$ cat src/rtl/mdio_pkg.sv
// Shared definitions for the MDIO PHY responder: state encoding, opcodes and frame layout.
package mdio_pkg;

    typedef enum logic [6:0] {
        IDLE   = 7'b000_0001,
        ST     = 7'b000_0010,
        HDR    = 7'b000_0100,
        WDATA  = 7'b000_1000,
        RDATA  = 7'b001_0000,
        ERR    = 7'b010_0000,
        IGNORE = 7'b100_0000
    } mdio_state_e;

    localparam logic [1:0] OP_WRITE = 2'b01;
    localparam logic [1:0] OP_READ  = 2'b10;
    localparam logic [1:0] ST_CODE  = 2'b01;

    localparam int FRAME_LEN = 32;
    localparam int DATA_W    = 16;
    localparam int HDR_LEN   = FRAME_LEN - DATA_W;
    localparam int ADDR_W    = 5;
    localparam int REG_N     = 32;

    // Field positions within the 32-bit frame (MSB first on the wire)
    localparam int ST_HI    = 31;
    localparam int OP_HI    = 29;
    localparam int PHYAD_HI = 27;
    localparam int REGAD_HI = 22;
    localparam int TA_HI    = 17;
    localparam int DATA_HI  = 15;

endpackage

$ cat src/rtl/mdio_phy_responder_if.sv
// MDIO bus bundle between the transaction generator (master) and the PHY responder (slave).
interface mdio_phy_responder_if;

    logic mdc;
    logic mdio_out;
    logic mdio_oe;
    logic mdio_in;
    logic mdio_in_oe;

    modport master (
        output mdc,
        output mdio_out,
        output mdio_oe,
        input  mdio_in,
        input  mdio_in_oe
    );

    modport slave (
        input  mdc,
        input  mdio_out,
        input  mdio_oe,
        output mdio_in,
        output mdio_in_oe
    );

endinterface

$ cat src/rtl/mdio_regfile.sv
// 32x16 register file: async reset to REG_RST, one synchronous write port, two combinational read ports.
module mdio_regfile
    import mdio_pkg::*;
#(
    parameter logic [DATA_W-1:0] REG_RST = '0
) (
    input  logic              clk,
    input  logic              reset,
    input  logic              we,
    input  logic [ADDR_W-1:0] waddr,
    input  logic [DATA_W-1:0] wdata,
    input  logic [ADDR_W-1:0] frame_addr,
    output logic [DATA_W-1:0] frame_data,
    input  logic [ADDR_W-1:0] dbg_addr,
    output logic [DATA_W-1:0] dbg_data
);

    logic [DATA_W-1:0] mem [REG_N];

    always_ff @(posedge clk or negedge reset) begin
        if (!reset) begin
            for (int unsigned i = 0; i < REG_N; i++) begin
                mem[i] <= REG_RST;
            end
        end else if (we) begin
            mem[waddr] <= wdata;
        end
    end

    assign frame_data = mem[frame_addr];
    assign dbg_data   = mem[dbg_addr];

endmodule

$ cat src/rtl/mdio_phy_responder.sv
// PHY-side MDIO responder: samples the generator's MDC/MDIO in the clk domain and serves register reads/writes.
// Optional MDIO_PHYAD_MATCH_EN: answer only frames whose PHYAD equals PHY_ADDR; others are silently ignored.
module mdio_phy_responder
    import mdio_pkg::*;
#(
    parameter logic [ADDR_W-1:0] PHY_ADDR = 5'd1,
    parameter logic [DATA_W-1:0] REG_RST  = 16'h0
) (
    input  logic                 clk,
    input  logic                 reset,
    mdio_phy_responder_if.slave  mdio,
    output logic                 wr_stb,
    output logic [ADDR_W-1:0]    wr_addr,
    output logic [DATA_W-1:0]    wr_data,
    output logic                 frame_err,
    output logic                 busy,
    input  logic [ADDR_W-1:0]    dbg_addr,
    output logic [DATA_W-1:0]    dbg_data
);

`ifdef MDIO_PHYAD_MATCH_EN
    localparam bit PHYAD_MATCH = 1'b1;
`else
    localparam bit PHYAD_MATCH = 1'b0;
`endif

    mdio_state_e       state;
    logic              mdc_q;
    logic [5:0]        count;
    logic [DATA_W-1:0] shreg;
    logic [DATA_W-1:0] sh_next;
    logic [ADDR_W-1:0] regad;
    logic [DATA_W-1:0] rd_shift;
    logic              rd_load;
    logic              in_oe;
    logic [DATA_W-1:0] frame_rdata;
    logic              rise;
    logic              fall;
    logic [1:0]        hdr_op;
    logic [ADDR_W-1:0] hdr_phyad;
    logic [ADDR_W-1:0] hdr_regad;
    logic              phyad_hit;

    assign rise = mdio.mdc & ~mdc_q;
    assign fall = ~mdio.mdc & mdc_q;

    // Header fields are decoded from the shifter value including the bit sampled this cycle
    assign sh_next   = {shreg[DATA_W-2:0], mdio.mdio_out};
    assign hdr_op    = sh_next[OP_HI-DATA_W -: 2];
    assign hdr_phyad = sh_next[PHYAD_HI-DATA_W -: ADDR_W];
    assign hdr_regad = sh_next[REGAD_HI-DATA_W -: ADDR_W];
    assign phyad_hit = !PHYAD_MATCH || (hdr_phyad == PHY_ADDR);

    assign mdio.mdio_in    = in_oe & rd_shift[DATA_W-1];
    assign mdio.mdio_in_oe = in_oe;

    mdio_regfile #(
        .REG_RST (REG_RST)
    ) u_regfile (
        .clk        (clk),
        .reset      (reset),
        .we         (wr_stb),
        .waddr      (wr_addr),
        .wdata      (wr_data),
        .frame_addr (regad),
        .frame_data (frame_rdata),
        .dbg_addr   (dbg_addr),
        .dbg_data   (dbg_data)
    );

    always_ff @(posedge clk or negedge reset) begin
        if (!reset) begin
            state     <= IDLE;
            mdc_q     <= 1'b0;
            count     <= '0;
            shreg     <= '0;
            regad     <= '0;
            rd_shift  <= '0;
            rd_load   <= 1'b0;
            in_oe     <= 1'b0;
            busy      <= 1'b0;
            wr_stb    <= 1'b0;
            wr_addr   <= '0;
            wr_data   <= '0;
            frame_err <= 1'b0;
        end else begin
            mdc_q     <= mdio.mdc;
            wr_stb    <= 1'b0;
            frame_err <= 1'b0;
            rd_load   <= 1'b0;

            // Load lands on the fall cycle after bit 15, so bit 16 is stable before its rise
            if (rd_load) begin
                rd_shift <= frame_rdata;
            end else if (fall) begin
                rd_shift <= {rd_shift[DATA_W-2:0], 1'b0};
            end

            if (rise) begin
                unique case (state)
                    IDLE: begin
                        if (mdio.mdio_oe && (mdio.mdio_out == ST_CODE[1])) begin
                            state <= ST;
                            count <= 6'd1;
                            busy  <= 1'b1;
                            shreg <= sh_next;
                        end
                    end
                    ST: begin
                        if (!mdio.mdio_oe || (mdio.mdio_out != ST_CODE[0])) begin
                            state     <= ERR;
                            frame_err <= 1'b1;
                            count     <= '0;
                        end else begin
                            state <= HDR;
                            count <= count + 6'd1;
                            shreg <= sh_next;
                        end
                    end
                    HDR: begin
                        if (!mdio.mdio_oe) begin
                            state     <= ERR;
                            frame_err <= 1'b1;
                            count     <= '0;
                        end else begin
                            count <= count + 6'd1;
                            shreg <= sh_next;
                            if (count == 6'(HDR_LEN - 1)) begin
                                regad <= hdr_regad;
                                if (!phyad_hit) begin
                                    state <= IGNORE;
                                end else if (hdr_op == OP_WRITE) begin
                                    state <= WDATA;
                                end else if (hdr_op == OP_READ) begin
                                    state   <= RDATA;
                                    in_oe   <= 1'b1;
                                    rd_load <= 1'b1;
                                end else begin
                                    state     <= ERR;
                                    frame_err <= 1'b1;
                                    count     <= '0;
                                end
                            end
                        end
                    end
                    WDATA: begin
                        if (!mdio.mdio_oe) begin
                            state     <= ERR;
                            frame_err <= 1'b1;
                            count     <= '0;
                        end else begin
                            count <= count + 6'd1;
                            shreg <= sh_next;
                            if (count == 6'(FRAME_LEN - 1)) begin
                                state   <= IDLE;
                                busy    <= 1'b0;
                                count   <= '0;
                                wr_stb  <= 1'b1;
                                wr_addr <= regad;
                                wr_data <= sh_next;
                            end
                        end
                    end
                    RDATA: begin
                        if (mdio.mdio_oe) begin
                            state     <= ERR;
                            frame_err <= 1'b1;
                            in_oe     <= 1'b0;
                            count     <= '0;
                        end else begin
                            count <= count + 6'd1;
                            if (count == 6'(FRAME_LEN - 1)) begin
                                state <= IDLE;
                                busy  <= 1'b0;
                                in_oe <= 1'b0;
                                count <= '0;
                            end
                        end
                    end
                    ERR, IGNORE: begin
                        if (!mdio.mdio_oe) begin
                            state <= IDLE;
                            busy  <= 1'b0;
                            count <= '0;
                        end
                    end
                    default: begin
                        state <= IDLE;
                        busy  <= 1'b0;
                        in_oe <= 1'b0;
                        count <= '0;
                    end
                endcase
            end
        end
    end

endmodule
$ cat src/flat_wrapper.sv
// flat-port wrapper written by rule: the top's interface ports become plain ports
module mdio_phy_responder_flat import mdio_pkg::*;
#(
    parameter logic [ADDR_W-1:0] PHY_ADDR = 5'd1,
    parameter logic [DATA_W-1:0] REG_RST  = 16'h0
)
  (clk, reset, wr_stb, wr_addr, wr_data, frame_err, busy, dbg_addr, dbg_data, mdio_mdc, mdio_mdio_out, mdio_mdio_oe, mdio_mdio_in, mdio_mdio_in_oe);
  mdio_phy_responder_if mdio_i ();
  input  logic clk;
  input  logic reset;
  output logic wr_stb;
  output logic [ADDR_W-1:0] wr_addr;
  output logic [DATA_W-1:0] wr_data;
  output logic frame_err;
  output logic busy;
  input  logic [ADDR_W-1:0] dbg_addr;
  output logic [DATA_W-1:0] dbg_data;
  input wire logic [$bits(mdio_i.mdc)-1:0] mdio_mdc;
  input wire logic [$bits(mdio_i.mdio_out)-1:0] mdio_mdio_out;
  input wire logic [$bits(mdio_i.mdio_oe)-1:0] mdio_mdio_oe;
  output wire logic [$bits(mdio_i.mdio_in)-1:0] mdio_mdio_in;
  output wire logic [$bits(mdio_i.mdio_in_oe)-1:0] mdio_mdio_in_oe;
  assign mdio_i.mdc = mdio_mdc;
  assign mdio_i.mdio_out = mdio_mdio_out;
  assign mdio_i.mdio_oe = mdio_mdio_oe;
  assign mdio_mdio_in = mdio_i.mdio_in;
  assign mdio_mdio_in_oe = mdio_i.mdio_in_oe;
  mdio_phy_responder #(.PHY_ADDR(PHY_ADDR), .REG_RST(REG_RST)) u_core (.clk(clk), .reset(reset), .mdio(mdio_i), .wr_stb(wr_stb), .wr_addr(wr_addr), .wr_data(wr_data), .frame_err(frame_err), .busy(busy), .dbg_addr(dbg_addr), .dbg_data(dbg_data));
endmodule
$ cat config.mk
export PLATFORM = asap7
export DESIGN_NAME = mdio_phy_responder_flat
export DESIGN_NICKNAME = d
export VERILOG_FILES = /design/src/rtl/mdio_pkg.sv /design/src/rtl/mdio_phy_responder_if.sv /design/src/rtl/mdio_regfile.sv /design/src/rtl/mdio_phy_responder.sv /design/src/flat_wrapper.sv
export SDC_FILE = /design/constraint.sdc
export NUM_CORES = 1
export LEC_CHECK = 0
export BUFFER_PORTS_ARGS = -buffer_cell BUFx2_ASAP7_75t_R
export CAP_MARGIN = 25
export CORE_ASPECT_RATIO = 2
export CORE_MARGIN = 1
export CORE_UTILIZATION = 45
export CORNER = TC
export DETAILED_ROUTE_END_ITERATION = 10
export PLACE_DENSITY = 0.62
export SLEW_MARGIN = 30
export SYNTH_ARGS = -nofsm -noshare
export SYNTH_HDL_FRONTEND = slang
export SYNTH_SLANG_ARGS = --single-unit
$ cat constraint.sdc
# times in ps, capacitances in fF
create_clock -name clk -period 450 [get_ports clk]
set_clock_uncertainty 5 [all_clocks]
set_input_delay 90 -clock clk [delete_from_list [all_inputs] [get_ports clk]]
set_output_delay 90 -clock clk [all_outputs]
set_load 2 [all_outputs]
### After elaboration in Yosys (flattened, before gate mapping)

Index checks and enable logic that the tools add are counted.

| storage, ports and cells | value |
|---|---|
| bits of input ports | 10 |
| output and inout bits | 42 |
| logic and storage cells | 170 |
| register bits after elaboration | 588 |

| cells by class | value |
|---|---|
| muxes and demuxes | 69 |
| bitwise logic cells | 11 |
| add/subtract/negate cells | 1 |
| reduce and logical (&&, ||, !) cells | 17 |
| order comparisons | 4 |
| eq/ne operators | 23 |

Operators with widths:

| operator | number |
|---|---|
| bitwise mux 512 bit | 1 |
| binary-select mux 16 bit (select 5 bit) | 2 |
| 2-to-1 mux 16 bit | 7 |
| demux 16 bit (select 5 bit) | 1 |
| 2-to-1 mux 6 bit | 12 |
| 2-to-1 mux 7 bit | 8 |
| 2-to-1 mux 15 bit | 3 |
| case mux 15 bit (3 select lines) | 1 |
| case mux 7 bit (6 select lines) | 1 |
| case mux 6 bit (6 select lines) | 1 |
| 2-to-1 mux 1 bit | 29 |
| >= comparator 6 bit, second input constant | 3 |
| inverter 5 -> 6 bit | 3 |
| != test 2 bit, second input constant | 6 |
| AND reduction 4 bit | 3 |
| != test 2 x 1 -> 1 bit, second input constant | 4 |
| equality test 7 x 1 -> 1 bit, second input constant | 1 |
| equality test 7 x 2 -> 1 bit, second input constant | 1 |
| equality test 7 x 3 -> 1 bit, second input constant | 1 |
| equality test 7 x 4 -> 1 bit, second input constant | 1 |
| equality test 7 x 5 -> 1 bit, second input constant | 1 |
| equality test 7 x 6 -> 1 bit, second input constant | 1 |
| equality test 7 bit, second input constant | 1 |
| AND reduction 7 bit | 1 |
| other kinds (22) | 32 |

### Logic depth before layout (Yosys ltp)

| depth | value |
|---|---|
| word-level depth | 7 |
| gate-level depth with buffers | 9 |
| gate-level depth less buffers | 6 |

### By module

From an unflattened synthesis, not the netlist that was laid out.

| second synthesis, totals | value |
|---|---|
| cell total of the unflattened synthesis | 3900 |
| area total of the unflattened synthesis | 522.008 um^2 |

By module, submodules not included:

| module | area each (um^2) | instances | cells an instance | sequential area each (um^2) |
|---|---|---|---|---|
| mdio_regfile | 465.044 | 1 | 3503 | 194.089 |
| mdio_phy_responder | 56.964 | 1 | 397 | 28.431 |

### Worst setup path after synthesis

OpenSTA, ideal clock, no wires.

| timing path | value |
|---|---|
| path kind | input -> output |
| start point | input port dbg_addr[1] |
| end point | output port dbg_data[15] |
| path slack | 18.3 ps |
| path buffers | 3 |
| stages on the path | 9 |
| arrival time | 336.7 ps |
| data required time | 355.0 ps |
| cell sequence | BUFx2 > BUFx3 > BUFx2 > NAND2x1 > OA211x2 > OR3x1 > OA211x2 > OR3x1 > OA21x2 |

| on the way | value |
|---|---|
| longest elaborated chain between the ends | 4 |

RTL lines:

| what | RTL line | text |
|---|---|---|
| start, declared | flat_wrapper.sv:16 | `input logic [ADDR_W-1:0] dbg_addr;` |
| inverter 5 -> 6 bit (not written as such) | mdio_regfile.sv:31 | `assign dbg_data = mem[dbg_addr];` |
| binary-select mux 16 bit (select 5 bit) | mdio_regfile.sv:31 |  |
| 2-to-1 mux 16 bit (not written as such) (2 in series) | mdio_regfile.sv:31 |  |
| end, declared | flat_wrapper.sv:17 | `output logic [DATA_W-1:0] dbg_data;` |

Every way passes these cells. The select of a mux whose other input is x is not followed.

### Final worst setup path

| timing path | value |
|---|---|
| start point | input port dbg_addr[0] |
| end point | output port dbg_data[0] |

The elaborated chain is that of the path after synthesis.

==> reports/qor.csv <==
stage;metric;value;unit
hold_path;min_path_cells;1;
clock_tree;clkSinkCount;587;
sta;worst_slack;-9.10;ps
cells_and_area;drive_gt1_frac;0.332;
critical_path;path_max_fanout;19;
synth;netlist_area;536;sq um
floorplan;die-width;26.4;microns
drt;drtPass1Iterations;5;
sta;setup_viol;14;
global_routing;grt_start_max_net_pins;117;
floorplan;die_h;50.8;microns
synth;synth.distinct_cells;39;
critical_path;crit_family;compound AO/OA/AOI/OAI gates;
cells_and_area;num_antenna_cells;0;
status;violations;setup timing;
sta;final.period_utilization;1.02;
drt;wl;17.8;mm
synth;synth_flop_cell;DFFASRHQNx1;
placed_design;pre_cts_ws;-22.6;ps
floorplan;dieArea;1340;sq um
drt;post_drt_via_cell_ratio;8.63;
floorplan;num_io_pins;52;
global_routing;grt_overflow;0;
status;status;finished, violations left;
clock_tree;clk_latency;97;ps
cells_and_area;fillCellCount;6454;
synth;async_reset_ff_frac;1.00;
critical_path;r2r-end;u_core.u_regfile.mem[384]$_DFFE_PN0P_;
drt;drc_errors;0;
synth;syn_avg_cell_area;0.130;sq um
critical_path;r2r_cells;6;
drt;num_vias;43911;
power;p_per_area;4490;nW/um^2
placed_design;dpl.hpwl;11.9;mm
critical_path;path_cells;BUFx6f > INVx6 > BUFx6f > OA211x2 > OR3x1 > OA211x2 > AO21x1 > OA21x2 > BUFx3;
critical_path;crit_start;dbg_addr[0];
global_routing;grt_pass1_wl;24.4;mm
synth;syn_inst;4115;
clock_tree;root_buffer;BUFx16f;
cells_and_area;area_delta_synth_final;12.4;%
sta;finalHoldViolCount;0;
drt;drt-initial-drc-count;1222;
sta;slew_violations;0;
drt;wl_per_cell;3.49;microns
power;peakVddDrop;3610;uV
sta;fmaxAchievable;2180;MHz
clock_tree;clkTransAtPathRegs;17;ps
critical_path;worstSetupStartpointType;input pin;
clock_tree;cts_tree;done;
global_routing;track_usage;0.151;
critical_path;crit_required;355;ps
floorplan;initial_core_util;0.453;
global_routing;grt_pass1_vias;36801;
synth;seq_area_frac_synth;0.415;
drt;ant_nets;0;
sta;fin_hold_ws;16.7;ps
sta;timing.final.crit_period;459;ps
critical_path;cpMaxStageDelayCell;OA211x2;
clock_tree;numCtsBuffers;31;
critical_path;crit_buf_inv;4;
sta;relSlewSlack;0.131;
hold_path;hp-class;in -> reg;
critical_path;path_depth;9;
sta;worst_pin_slew;278;ps
synth;ys_seq_elements;587;
sta;tns;-53.5;ps
cells_and_area;multi_input_area;267;sq um
flow_run;max_cap_viol_count;0;
placed_design;routabilityCongestion;0.609;
placed_design;port-buffer-count;51;
critical_path;reg2reg_slack;22;ps
critical_path;r2r-start;u_core.wr_stb$_DFF_PN0_;
critical_path;crit_end;dbg_data[0];
critical_path;end_kind;output pin;
critical_path;cp_slowest_stage_delay;48;ps
synth;synth-warning-count;1;
cells_and_area;seq_area;223;sq um
sta;rsz0062_at_grt;true;
floorplan;rows;180;
cells_and_area;layout.nets;4714;
power;p_total;2.71;mW
critical_path;cp.arrival;364;ps
floorplan;core_area;1180;sq um
critical_path;path_class;in -> out;
clock_tree;cts_max_level;1;
power;leakage;547;nW
clock_tree;cts_buffer_depth;3;
-- area by class of cell --
| cell class | count | share of cell area |
|---|---|---|
| sequential | 587 | 0.369 |
| timing repair buffer | 366 | 0.0710 |
| multi-input combinational | 2737 | 0.443 |
| tie | 587 | 0.0426 |
| tap | 360 | 0.0174 |
| inverter | 393 | 0.0289 |
| timing repair inverter | 1 | 0.000194 |
| clock buffer | 41 | 0.0246 |
| clock inverter | 16 | 0.00307 |
-- power breakdown --
group          switching (mW)  total [mW]  leakage (nW)  internal, mW
Clock                   0.594        1.35          25.9         0.756
Sequential             0.0396       0.953          84.4         0.913
Combinational           0.236       0.404           437         0.167
Total                   0.869        2.71           547          1.84
-- per-layer routing --
layer | share of wire | routed length (microns) | GRT usage | vias to the layer above
M1 | - | - | - | 14745
M2 | 0.29 | 5130 | 0.300 | 25453
M3 | 0.56 | 9940 | 0.358 | 3331
M4 | 0.10 | 1820 | 0.0217 | 358
M5 | 0.047 | 842 | 0.0467 | 14
M6 | 0.00039 | 7 | 0 | 10
M7 | 0.0011 | 20 | 0.00102 | -
-- worst min path at each step --
stage	slack [ps]	startpoint	endpoint
2_1_floorplan	53	u_core.shreg[14]$_DFFE_PN0P_	u_core.shreg[14]$_DFFE_PN0P_
3_3_place_gp	58	u_core.shreg[9]$_DFFE_PN0P_	u_core.shreg[9]$_DFFE_PN0P_
3_5_place_dp	59	u_core.shreg[8]$_DFFE_PN0P_	u_core.shreg[8]$_DFFE_PN0P_
4_1_cts	3	mdio_mdc	u_core.mdc_q$_DFF_PN0_
5_1_grt	11	mdio_mdc	u_core.mdc_q$_DFF_PN0_
6_report	17	mdio_mdc	u_core.mdc_q$_DFF_PN0_
-- worst register-to-register path: stages (launching register included) --
cell	delay [ps]
DFFASRHQNx1	82
INVx1	34
AND3x1	46
BUFx6f	39
BUFx6f	64
NAND2x1	87
OA21x2	47
-- per-stage QoR --
| step | utilization | area (sq um) | std cells |
|---|---|---|---|
| finish | 0.509 | 603 | 5088 |
| global route | 0.509 | 603 | 5088 |
| global placement | 0.482 | 570 | 4928 |
| CTS | 0.503 | 596 | 5051 |
| detailed placement | 0.482 | 570 | 4928 |
| floorplan | - | 562 | 4701 |
-- layout by cell type, fill, tap and decap left out, drive strengths merged, types with 33 or more instances in the layout --
cell type and instances:
NAND2 666, DFFASRHQN 587, TIEHI 587, OA21 582, OA211 490, INV 409, BUF 407, AO21 397
OR3 275, NOR2 109, AND2 33
-- registers in the layout, summed over array words and instances, names as in the netlist --
signal / count
u_core.mdc_q: 1
u_core.rd_shift: 16
u_core.wr_addr: 5
u_core.state: 6
u_core.wr_stb: 1
u_core.u_regfile.mem: 512
u_core.regad: 5
u_core.rd_load: 1
u_core.count: 6
u_core.shreg: 15
u_core.wr_data: 16
u_core.busy: 1
u_core.mdio.mdio_in_oe: 1
u_core.frame_err: 1
-- synth_stat cells (3+ instances only) --
cell type | number | share of area
AO32x1 | 13 | 0.0028
DFFASRHQNx1 | 587 | 0.41
BUFx6f | 6 | 0.0016
OR4x1 | 31 | 0.0059
XOR2x2 | 3 | 0.00090
AO221x1 | 7 | 0.0019
OR3x1 | 274 | 0.045
NAND2x1 | 665 | 0.11
OA211x2 | 490 | 0.11
OA33x2 | 9 | 0.0024
AND4x1 | 10 | 0.0019
BUFx2 | 378 | 0.051
INVx1 | 392 | 0.032
BUFx3 | 11 | 0.0018
NOR2x1 | 109 | 0.018
AO21x1 | 396 | 0.065
AND2x2 | 33 | 0.0054
AND4x2 | 4 | 0.00087
OR5x1 | 19 | 0.0041
AOI21x1 | 28 | 0.0061
OR2x2 | 8 | 0.0013
OA21x2 | 582 | 0.11
AND5x1 | 5 | 0.0011
AND3x1 | 32 | 0.0052
OAI21x1 | 6 | 0.0013
-- cells by family after synthesis --
logic type | Yosys count | share of synthesized area
xor gates and xnor gates | 3 | 0.000897
and+or+nand+nor | 1196 | 0.198
other | 1 | 0.0000816
DFF | 587 | 0.415
buffers and inverters | 790 | 0.0874
AOI/OAI and AO/OA | 1538 | 0.298
-- what timing repair did --
action,in CTS,in global routing
gates cloned,2,12
setup buffers,61,23
endpoints found under the setup margin,16,16
pin swaps,42,38
hold endpoints to repair,13,0
gates resized for setup,62,49
hold buffers,3,0
Power figures use the tool's default switching activity.
